==> src/rtl/rgmii_rx_decoder.sv <==
// RGMII receive front end: DDR nibble/control capture, frame qualification and
// byte assembly with one-byte look-ahead so the final byte of a frame carries last.
module rgmii_rx_decoder #(
    parameter int unsigned SYNC_STAGES = 2
) (
    input  logic       rxClk,
    input  logic       rstLcl,
    input  logic [3:0] rxDataIn,
    input  logic       rxCtrlIn,
    input  logic       intBIn,
    input  logic       mmcmLockedIn,
    output logic [7:0] rxDataOut,
    output logic       rxDataValidOut,
    output logic       rxDataLastOut
);
    localparam int unsigned NIB_W  = 4;
    localparam int unsigned BYTE_W = 8;

    typedef enum logic [1:0] {
        IDLE = 2'd0,
        RECV = 2'd1,
        DROP = 2'd2
    } state_t;

    logic [NIB_W-1:0]       rise_nib;
    logic [NIB_W-1:0]       fall_nib;
    logic                   dv;
    logic                   ctl2;
    logic [SYNC_STAGES-1:0] lock_sync;
    logic [SYNC_STAGES-1:0] int_b_sync;
    logic                   int_b_unused;
    logic                   locked;
    logic                   er;
    logic                   good;
    state_t                 state;
    logic [BYTE_W-1:0]      asm_byte;
    logic                   asm_valid;
    logic [BYTE_W-1:0]      hold_byte;
    logic                   hold_valid;

    // Rising edge carries the low nibble and RX_DV.
    always_ff @(posedge rxClk or negedge rstLcl) begin
        if (!rstLcl) begin
            rise_nib <= '0;
            dv       <= 1'b0;
        end else begin
            rise_nib <= rxDataIn;
            dv       <= rxCtrlIn;
        end
    end

    // Falling edge carries the high nibble and RX_DV XOR RX_ER.
    always_ff @(negedge rxClk or negedge rstLcl) begin
        if (!rstLcl) begin
            fall_nib <= '0;
            ctl2     <= 1'b0;
        end else begin
            fall_nib <= rxDataIn;
            ctl2     <= rxCtrlIn;
        end
    end

    always_ff @(posedge rxClk or negedge rstLcl) begin
        if (!rstLcl) begin
            lock_sync  <= '0;
            int_b_sync <= '0;
        end else begin
            lock_sync  <= {lock_sync[SYNC_STAGES-2:0], mmcmLockedIn};
            int_b_sync <= {int_b_sync[SYNC_STAGES-2:0], intBIn};
        end
    end

    // The interrupt is only brought into the clock domain; nothing consumes it yet.
    assign int_b_unused = int_b_sync[SYNC_STAGES-1];
    assign locked       = lock_sync[SYNC_STAGES-1];
    assign er           = dv ^ ctl2;
    assign good         = dv & locked & ~er;

    // Frame qualification: a frame is accepted only if it starts clean and locked.
    always_ff @(posedge rxClk or negedge rstLcl) begin
        if (!rstLcl) begin
            state     <= IDLE;
            asm_byte  <= '0;
            asm_valid <= 1'b0;
        end else begin
            asm_byte  <= {fall_nib, rise_nib};
            asm_valid <= 1'b0;
            case (state)
                IDLE: begin
                    if (good) begin
                        state     <= RECV;
                        asm_valid <= 1'b1;
                    end else if (dv) begin
                        state <= DROP;
                    end
                end
                RECV: begin
                    if (good) begin
                        asm_valid <= 1'b1;
                    end else if (!dv) begin
                        state <= IDLE;
                    end else begin
                        state <= DROP;
                    end
                end
                DROP: begin
                    if (!dv) begin
                        state <= IDLE;
                    end
                end
                default: state <= IDLE;
            endcase
        end
    end

    // Look-ahead: a held byte is last when no accepted byte follows it.
    always_ff @(posedge rxClk or negedge rstLcl) begin
        if (!rstLcl) begin
            hold_byte      <= '0;
            hold_valid     <= 1'b0;
            rxDataOut      <= '0;
            rxDataValidOut <= 1'b0;
            rxDataLastOut  <= 1'b0;
        end else begin
            rxDataValidOut <= 1'b0;
            rxDataLastOut  <= 1'b0;
            if (hold_valid) begin
                rxDataOut      <= hold_byte;
                rxDataValidOut <= 1'b1;
                rxDataLastOut  <= ~asm_valid;
            end
            if (asm_valid) begin
                hold_byte <= asm_byte;
            end
            hold_valid <= asm_valid;
        end
    end

endmodule

==> config.mk <==
export PLATFORM = ihp-sg13g2
export DESIGN_NAME = rgmii_rx_decoder
export DESIGN_NICKNAME = d
export VERILOG_FILES = /design/src/rtl/rgmii_rx_decoder.sv
export SDC_FILE = /design/constraint.sdc
export NUM_CORES = 1
export LEC_CHECK = 0
export BUFFER_PORTS_ARGS = -buffer_cell sg13g2_buf_4
export CAP_MARGIN = 10
export CORE_MARGIN = 20
export CORE_UTILIZATION = 35
export DETAILED_ROUTE_END_ITERATION = 12
export PLACE_DENSITY = 0.55
export RECOVER_POWER = 50
export SYNTH_ARGS = -nofsm -noshare
export SYNTH_HDL_FRONTEND = slang
export SYNTH_SLANG_ARGS = --single-unit
==> constraint.sdc <==
create_clock -name rxClk -period 0.8 [get_ports rxClk]
set_input_delay 0.04 -clock rxClk [delete_from_list [all_inputs] [get_ports rxClk]]
set_output_delay 0.04 -clock rxClk [all_outputs]
set_load 0.1 [all_outputs]
# == Word level (Yosys, flattened, before mapping) ==
# Cells that the tools add are included.
# totals
out_inout_bits,10
register_bits,42
wordCells,36
input_bits,9
# classes
eq_ne,5
mux,10
reduce_logical,3
n_bitwise,5
# ops
cell,count
two-way mux 2 bit,5
one-hot mux 2 bit (3 select lines),1
two-way mux 1 bit,4
"inequality test 2 bit, second input constant",2
"inequality test 3 bit, second input constant",1
AND reduction 3 bit,1
AND 1 bit,2
"equality test 2 x 1 -> 1 bit, second input constant",1
"equality test 2 bit, second input constant",1
zero test 2 bit,1
inverter 1 bit,2
OR reduction 2 bit,1
bitwise XOR 1 bit,1

# == Longest topological paths before layout ==
# Gate-level depths: netlist of the first run.
# depth
depth_word,5
ltp_mapped,2
mapped_depth_nobuf,2

==> metrics.md, run 1 <==
| Metric | Value |
|---|---|
| Status | complete, but fails checks |
| Violated checks | negative setup slack |
| Largest net degree at the start of global routing | 9 |
| CTS Buf Count | 9 |
| Clock network fraction of total power | 18.5% |
| # diodes | 0 |
| Die area | 15,590 µm² |
| Overflow left after global routing | 0 |
| Clock Tree Buf Depth | 2 |
| Switching part of the total | 23.66% |
| Clock Latency Late Sink | 220 ps |
| CTS tree | built |
| Cells after Synth | 68 |
| Cell Int Power | 3.971 mW |
| Layout Nets | 126 |
| Hpwl dp | 1894 µm |
| Share of layout cells above drive strength 1 | 18.03% |
| Worst-Margin Slew | 212.1 ps |
| Post-route DRC | 0 |
| Syn Area/Cell | 37.06 µm² |
| CP bufs+invs | 2 |
| Combinational power share | 18.4% |
| Routed vias/inst | 5.246 |
| Final Hold Fails | 0 |
| Required time of the critical path | 500 ps |
| CP endpoint kind | flip-flop |
| Hold Crit Class | reg -> reg |
| Critical-path top delay cell | dlygate4sd3_1 |
| Starting Density | 37.58% |
| Vias in the first global route | 726 |
| Leading area contributor after synthesis | dfrbpq_1 |
| Slew margin rel. | 91.54% |
| Synth unique cells | 9 |
| Final setup violation count | 7 |
| Routability congestion estimate | 0.4901 |
| Layout area overhead | 21.67% |
| First-pass detailed-route iteration total | 3 |
| LEAKAGE | 244.8 nW |
| Worst setup path category | in -> reg |
| VDD IR-drop max | 6.144 mV |
| Final Max Tran Viols | 0 |
| # Taps | 0 |
| Synth warn | 1 |
| Crit path DAT | 610 ps |
| Initial antenna violation count | 0 |
| Switch Pwr | 1.231 mW |
| DR WL/cell | 22.46 µm |
| Post-layout util | 45.73% |
| # clock sinks | 42 |
| Area of the core | 6706 µm² |
| DIE WIDTH | 124.9 µm |
| CP cell instances | dlygate4sd3_1, dlygate4sd2_1 |
| Clock transition at path regs | 40 ps |
| Flop pwr share | 63.1% |
| Synth area leaders | dfrbpq_1 82%, mux2_1 12%, buf_16 3.6%, and4_1 1.2%, and3_1 0.50% |
| Inst Count DP | 95 |
| First-pass GRT wire length | 4428 µm |
| Vias | 640 |
| Chip height | 124.9 µm |
| Root buffer cell | buf_4 |
| Max capacitance violation total | 0 |
| Setup Fix Bufs, Post-CTS | 0 |
| Std cell rows | 21 |
| Register Area | 2059 µm² |
| Layout Cells excl Fill | 122 |
| Post-route ant nets | 0 |
| Critical-path maximum fanout | 2 |
| Layout Skew | 8.152 ps |
| Multi-input gate area in the final layout | 361.1 µm² |
| Initial DRC count | 34 |
| Place WS | -82.55 ps |
| #FFs+latches synth | 42 |
| RSZ-0062 raised after global routing | true |
| Crit-path max cell delay | 350 ps |
| CP startpoint kind | input port |
| Max-fanout violation count | 0 |
| Io pins | 19 |
| Cell Area, Synth | 2520 µm² |
| Gr usage total | 2.778% |
| Pwr dens | 1696 nW/µm² |
| H-tree depth | 3 |
| Syn nets | 77 |
| Post-synthesis sequential area ratio | 81.64% |
| Setup WS post-layout | -101.5 ps |
| Post-synth top area share | 81.64% |
| Final wirelength | 2740 µm |
| Fillcell total | 392 |
| Kind of cell with the highest combined delay on the critical path | buffers and inverters |
| PortBufs | 17 |
-- power groups by stage --
stage,sequential [mW],combinational [mW],clock (mW)
after floorplan,3.83,0.153,0.0314
after global placement,3.31,0.950,0.0314
after detailed placement,3.32,0.953,0.0314
after CTS,3.29,0.975,1.00
after global routing,3.31,0.988,1.10
final,3.28,0.956,0.964
-- path summary, 6_finish.rpt --
| check | from | to | slack, ps | depth (start not counted) |
|---|---|---|---|---|
| min in group asynchronous | rstLcl | asm_byte[5] | 290 | 2 |
| max | rxDataIn[1] | fall_nib[1] | -100 | 2 |
| min | rise_nib[3] | asm_byte[3] | 190 | 0 |
| max reg2reg | ctl2 | state[1] | -70 | 2 |
| min reg2reg | rise_nib[3] | asm_byte[3] | 190 | 0 |
| max in group asynchronous | rstLcl | ctl2 | 200 | 2 |
-- Yosys cell counts --
cell and number:
and3_1 1, and4_1 2, nand3b_1 1, nand2_1 1, nor2b_1 1, inv_1 2, mux2_1 16, dfrbpq_1 42
buf_16 2
-- state kept, by name, summed over array words and instances, names as in the netlist --
name	count
lock_sync	2
hold_byte	8
ctl2	1
fall_nib	4
rxDataValidOut	1
rise_nib	4
asm_byte	8
hold_valid	1
rxDataLastOut	1
dv	1
asm_valid	1
rxDataOut	8
state	2
-- logic make-up (layout without fill, tap and decap cells) --
| group | Yosys count | in the layout | share of synthesized area, % |
|---|---|---|---|
| flops | 42 | 42 | 81.64 |
| buf+inv | 4 | 58 | 4.032 |
| simple gates | 6 | 6 | 2.808 |
| mux | 16 | 16 | 11.52 |
-- final cells by class --
cell class	count	area share, %
sequential	42	67.16
timing repair buffer	36	14.44
multi-input combinational	22	11.78
clock buffer	10	4.497
clock inverter	11	1.953
inverter	1	0.1775
-- per-stage QoR --
step | instance area [µm²] | setup TNS (ps) | total power [mW] | hold slack [ps]
floorplan | 2520 | -57.42 | 4.015 | 72.23
global placement | 2769 | -78.44 | 4.293 | 132.6
detailed placement | 2769 | -150.2 | 4.303 | 132.7
CTS | 3061 | -137.2 | 5.269 | 13.00
global route | 3066 | -461.0 | 5.395 | 203.2
finish | 3066 | -509.6 | 5.202 | 191.2
-- metal layers --
metal   wire length, µm  share of wire, %  GRT usage, %  up-vias
Metal5                0                 0             0        -
Metal4               12              0.44             0        0
Metal3             1303                48         5.012        2
Metal2             1423                52         6.231      267
Metal1                -                 -             -      371
-- repair_timing --
item	in CTS	in global routing
endpoints found under the hold margin	6	2
pin swaps	0	0
endpoints found under the setup margin	3	3
hold buffers	6	1
gates resized for setup	1	0
-- placed cells by master, fill, tap and decap left out --
| cell | netlist | routed |
|---|---|---|
| dfrbpq_1 | 42 | 41 |
| dlygate4sd2_1 | 0 | 5 |
| nand3b_1 | 1 | 1 |
| nor2b_1 | 1 | 1 |
| inv_1 | 2 | 12 |
| and3_1 | 1 | 1 |
| dlygate4sd3_1 | 0 | 7 |
| nand2_1 | 1 | 1 |
| buf_1 | 0 | 13 |
| dfrbpq_2 | 0 | 1 |
| buf_4 | 0 | 20 |
| and4_1 | 2 | 2 |
| mux2_1 | 16 | 16 |
| buf_2 | 0 | 1 |
Note: power is estimated with default switching activity, not from simulation.
==> run 2: changes to the inputs <==
--- a/config.mk
+++ b/config.mk
@@ -7,6 +7,7 @@
 export LEC_CHECK = 0
 export BUFFER_PORTS_ARGS = -buffer_cell sg13g2_buf_4
 export CAP_MARGIN = 10
+export CORE_ASPECT_RATIO = 1.2
 export CORE_MARGIN = 20
 export CORE_UTILIZATION = 35
 export DETAILED_ROUTE_END_ITERATION = 12
==> metrics.md, run 2 (synthesized netlist as in run 1, its figures left out) <==
| Metric | Value |
|---|---|
| Max capacitance violation total | 0 |
| Design area | 3034 µm² |
| Combinational power share | 18.4% |
| First-pass GRT wire length | 4485 µm |
| Slew margin rel. | 91.64% |
| Crit-path max cell delay | 350 ps |
| Placed cell area | 2778 µm² |
| Worst setup path category | in -> reg |
| Hpwl dp | 1972 µm |
| Clock Latency Late Sink | 220 ps |
| Commonest non-fill, non-tap cell in the layout | dfrbpq_1 |
| Tot Pwr | 5.195 mW |
| Metal4 WL | 1 µm |
| Max-fanout violation count | 0 |
| Vias | 616 |
| Setup Fix Bufs, Post-CTS | 0 |
| Largest net degree at the start of global routing | 9 |
| Final setup violation count | 6 |
| Hold Crit Class | in -> async |
| Routed vias/inst | 5.220 |
| Layout area overhead | 20.37% |
| LEAKAGE | 250.8 nW |
| VDD IR-drop max | 4.750 mV |
| DIE WIDTH | 117.5 µm |
| Inst Count DP | 92 |
| # clock sinks | 42 |
| Root buffer cell | buf_4 |
| Final Max Tran Viols | 0 |
| Share of layout cells above drive strength 1 | 22.03% |
| First-pass detailed-route iteration total | 3 |
| Initial antenna violation count | 0 |
| Worst-Margin Slew | 209.7 ps |
| Switching part of the total | 23.60% |
| Clock network fraction of total power | 18.4% |
| Most frequent cells in the layout | 41 x dfrbpq_1, 21 x buf_4, 16 x mux2_1 |
| Io pins | 19 |
| Metal2 WL | 1572 µm |
| Starting Density | 37.51% |
| H-tree depth | 3 |
| Metal3 routed WL | 1219 µm |
| CTS Buf Count | 9 |
| Clock Tree Buf Depth | 2 |
| Layout Nets | 122 |
| CTS tree | built |
| Critical path startpoint | rxCtrlIn |
| Kind of cell with the highest combined delay on the critical path | buffers and inverters |
| Status | complete, but fails checks |
| Layout Cells excl Fill | 118 |
| Area of the core | 6719 µm² |
| Switch Pwr | 1.226 mW |
| CP endpoint kind | flip-flop |
| RSZ-0062 raised after global routing | true |
| Std cell rows | 23 |
| Routability congestion estimate | 0.4699 |
| Setup WS post-layout | -100.0 ps |
| Required time of the critical path | 500 ps |
| Crit path DAT | 600 ps |
| Initial DRC count | 13 |
| # diodes | 0 |
| Layout Skew | 5.176 ps |
| # Taps | 0 |
| CP bufs+invs | 2 |
| Clock transition at path regs | 40 ps |
| Overflow left after global routing | 0 |
| Critical-path top delay cell | dlygate4sd3_1 |
| Final wirelength | 2793 µm |
| Post-route DRC | 0 |
| Worst r2r src | ctl2 |
| CP startpoint kind | input port |
| Pwr dens | 1712 nW/µm² |
| Flop pwr share | 63.2% |
| Critical-path maximum fanout | 2 |
| Post-route ant nets | 0 |
| Top flop regs | asm_byte: 8 flops, hold_byte: 8 flops, rxDataOut: 8 flops |
| Violated checks | negative setup slack |
| Cell Int Power | 3.969 mW |
| Final Hold Fails | 0 |
| PortBufs | 17 |
| DR WL/cell | 23.67 µm |
| Vias in the first global route | 710 |
| CP cell instances | dlygate4sd3_1, dlygate4sd2_1 |
| Die area | 15,620 µm² |
| Worst hold slack | 86.12 ps |
| Gr usage total | 2.827% |
| Chip height | 133.0 µm |
-- run 2: changes by cell type in the layout (fill, tap and decap cells not counted) --
cell	change
buf_1	-6
buf_2	+3
buf_4	+1
dlygate4sd2_1	-1
dlygate4sd3_1	-1
-- run 2: power groups by stage --
stage          Clock (mW)  Sequential, mW  Combinational, mW
5_1_grt              1.09            3.31              0.992
2_1_floorplan      0.0314            3.83              0.153
3_5_place_dp       0.0314            3.31              0.960
4_1_cts             0.998            3.29              0.985
3_3_place_gp       0.0314            3.31              0.957
6_report            0.958            3.28              0.956
-- run 2: final timing paths --
kind / to / slack, ps / depth (start not counted)
worst min register to register: asm_byte[3] / 200 / 0
min in group rxClk: asm_byte[3] / 200 / 0
worst max-delay path: ctl2 / -100 / 2
worst min-delay path: rise_nib[3] / 90 / 1
worst max register to register: state[1] / -50 / 2
max in group asynchronous: hold_byte[5] / 110 / 4
-- run 2: layer usage --
layer	part of all wire, %	vias to the layer above	GRT usage [%]
Metal1	-	363	-
Metal2	56	251	7.295
Metal3	44	2	4.391
Metal4	0.036	0	0
Metal5	0	-	0
-- run 2: final cells by class --
cell class	instances	area (µm²)
fill	379	3685
clock buffer	10	137.9
sequential	42	2059
inverter	1	5.443
timing repair buffer	32	410.1
multi-input combinational	22	361.1
clock inverter	11	59.88
-- run 2: metrics by stage --
stage / util, % / setup WS [ps] / setup TNS (ps)
5_1_grt: 45.15 / -93.16 / -449.6
4_1_cts: 45.67 / -54.22 / -129.0
2_1_floorplan: - / -33.90 / -57.42
3_3_place_gp: 41.34 / -43.29 / -74.46
3_5_place_dp: 41.34 / -58.73 / -127.0
6_report: 45.15 / -100.0 / -401.0
-- run 2: repair_timing --
item | 4_1_cts | 5_1_grt
gates resized for setup | 0 | 1
endpoints found under the setup margin | 3 | 3
endpoints found under the hold margin | 6 | 0
hold buffers | 6 | 0
==> run 3: changes to the inputs <==
--- a/config.mk
+++ b/config.mk
@@ -12,7 +12,7 @@
 export CORE_UTILIZATION = 35
 export DETAILED_ROUTE_END_ITERATION = 12
 export PLACE_DENSITY = 0.55
-export RECOVER_POWER = 50
+export RECOVER_POWER = 25
 export SYNTH_ARGS = -nofsm -noshare
 export SYNTH_HDL_FRONTEND = slang
 export SYNTH_SLANG_ARGS = --single-unit
==> metrics.md, run 3 (synthesized netlist as in run 1, its figures left out) <==
| Metric | Value |
|---|---|
| Area of the core | 6719 µm² |
| Initial antenna violation count | 0 |
| Hpwl dp | 1972 µm |
| # Taps | 0 |
| Slew margin rel. | 91.64% |
| CP bufs+invs | 2 |
| TNS Setup | -401.5 ps |
| Clock Tree Buf Depth | 2 |
| Share of layout cells above drive strength 1 | 22.03% |
| Violated checks | negative setup slack |
| PortBufs | 17 |
| Vias in the first global route | 710 |
| H-tree depth | 3 |
| Crit path DAT | 600 ps |
| First-pass GRT wire length | 4485 µm |
| Layout area overhead | 20.81% |
| Pwr dens | 1708 nW/µm² |
| LEAKAGE | 250.3 nW |
| Status | complete, but fails checks |
| Post-route ant nets | 0 |
| Post-route DRC | 0 |
| Worst r2r src | ctl2 |
| CP endpoint kind | flip-flop |
| Inst Count DP | 92 |
| Final setup violation count | 6 |
| Top flop regs | asm_byte: 8 flops, hold_byte: 8 flops, rxDataOut: 8 flops |
| Fillcell total | 378 |
| CP cell instances | dlygate4sd3_1, dlygate4sd2_1 |
| Hold Crit Class | in -> async |
| CP startpoint kind | input port |
| Std cell rows | 23 |
| Root buffer cell | buf_4 |
| Required time of the critical path | 500 ps |
| Routability congestion estimate | 0.4699 |
| Max-fanout violation count | 0 |
| Reg2Reg Depth | 2 |
| DR WL/cell | 23.64 µm |
| Critical-path maximum fanout | 2 |
| Clock Latency Late Sink | 220 ps |
| Worst-Margin Slew | 209.7 ps |
| Final Hold Fails | 0 |
| Largest net degree at the start of global routing | 9 |
| # diodes | 0 |
| Worst setup path category | in -> reg |
| First-pass detailed-route iteration total | 3 |
| DIE WIDTH | 117.5 µm |
| Starting Density | 37.51% |
| RSZ-0062 raised after global routing | true |
| Final Max Tran Viols | 0 |
| Initial DRC count | 15 |
| Routed vias/inst | 5.263 |
| Overflow left after global routing | 0 |
| Layout Skew | 5.040 ps |
| Chip height | 133.0 µm |
| Layout Cells excl Fill | 118 |
| Reg-to-reg endpoint | state[1] |
| Most frequent cells in the layout | 41 x dfrbpq_1, 23 x buf_4, 16 x mux2_1 |
| FF-to-FF setup slack | -50 ps |
| Io pins | 19 |
| Gr usage total | 2.827% |
| Setup WS post-layout | -100.2 ps |
| Die area | 15,620 µm² |
| Layout Nets | 122 |
| Tot Pwr | 5.199 mW |
| VDD IR-drop max | 4.750 mV |
| Crit-path max cell delay | 350 ps |
| Clock transition at path regs | 40 ps |
| Kind of cell with the highest combined delay on the critical path | buffers and inverters |
| Vias | 621 |
| Commonest non-fill, non-tap cell in the layout | dfrbpq_1 |
| Multi-input gate area in the final layout | 361.1 µm² |
| Critical-path top delay cell | dlygate4sd3_1 |
| Register Area | 2059 µm² |
| Max capacitance violation total | 0 |
| CTS tree | built |
| # clock sinks | 42 |
| Setup Fix Bufs, Post-CTS | 0 |
| Final wirelength | 2790 µm |
| Worst hold slack | 85.91 ps |
| CTS Buf Count | 9 |
## run 3: changes by cell type in the layout (fill, tap and decap cells not counted)
cell   delta
buf_2     -2
buf_4     +2
## run 3: report_power, final
part / switching [mW] / internal (mW)
Combinational: 0.644 / 0.315
Clock: 0.490 / 0.469
Sequential: 0.0941 / 3.19
Total: 1.23 / 3.97
## run 3: cell type report
cell class	count	area share, %
Inverter	1	0.1788
Clock buffer	10	4.529
Clock inverter	11	1.967
Multi-Input combinational cell	22	11.86
Sequential cell	42	67.64
Timing Repair Buffer	32	13.83
## run 3: worst max path at each step
stage	endpoint	slack [ps]	depth (start not counted)	startpoint
floorplan	state[1]	-30	2	ctl2
global placement	state[1]	-40	2	ctl2
detailed placement	state[1]	-60	2	ctl2
CTS	state[1]	-50	2	ctl2
global route	state[1]	-90	2	ctl2
finish	ctl2	-100	2	rxCtrlIn
## run 3: routing by layer
layer | global-route usage (%) | vias up | wire length [µm]
Metal1 | - | 363 | -
Metal2 | 7.295 | 254 | 1562
Metal3 | 4.391 | 4 | 1221
Metal4 | 0 | 0 | 6
Metal5 | 0 | - | 0
## run 3: per-stage QoR
| step | utilization [%] | area [µm²] | setup WS (ps) |
|---|---|---|---|
| 2_1_floorplan | - | 2520 | -33.90 |
| 3_3_place_gp | 41.34 | 2778 | -43.29 |
| 3_5_place_dp | 41.34 | 2778 | -58.73 |
| 4_1_cts | 45.67 | 3068 | -54.22 |
| 5_1_grt | 45.31 | 3045 | -93.16 |
| 6_report | 45.31 | 3045 | -100.2 |
## run 3: what timing repair did
| item | 4_1_cts | 5_1_grt |
|---|---|---|
| hold endpoints to repair | 6 | 0 |
| setup endpoints to repair | 3 | 3 |
| gates resized for setup | 0 | 1 |
| hold buffers | 6 | 0 |
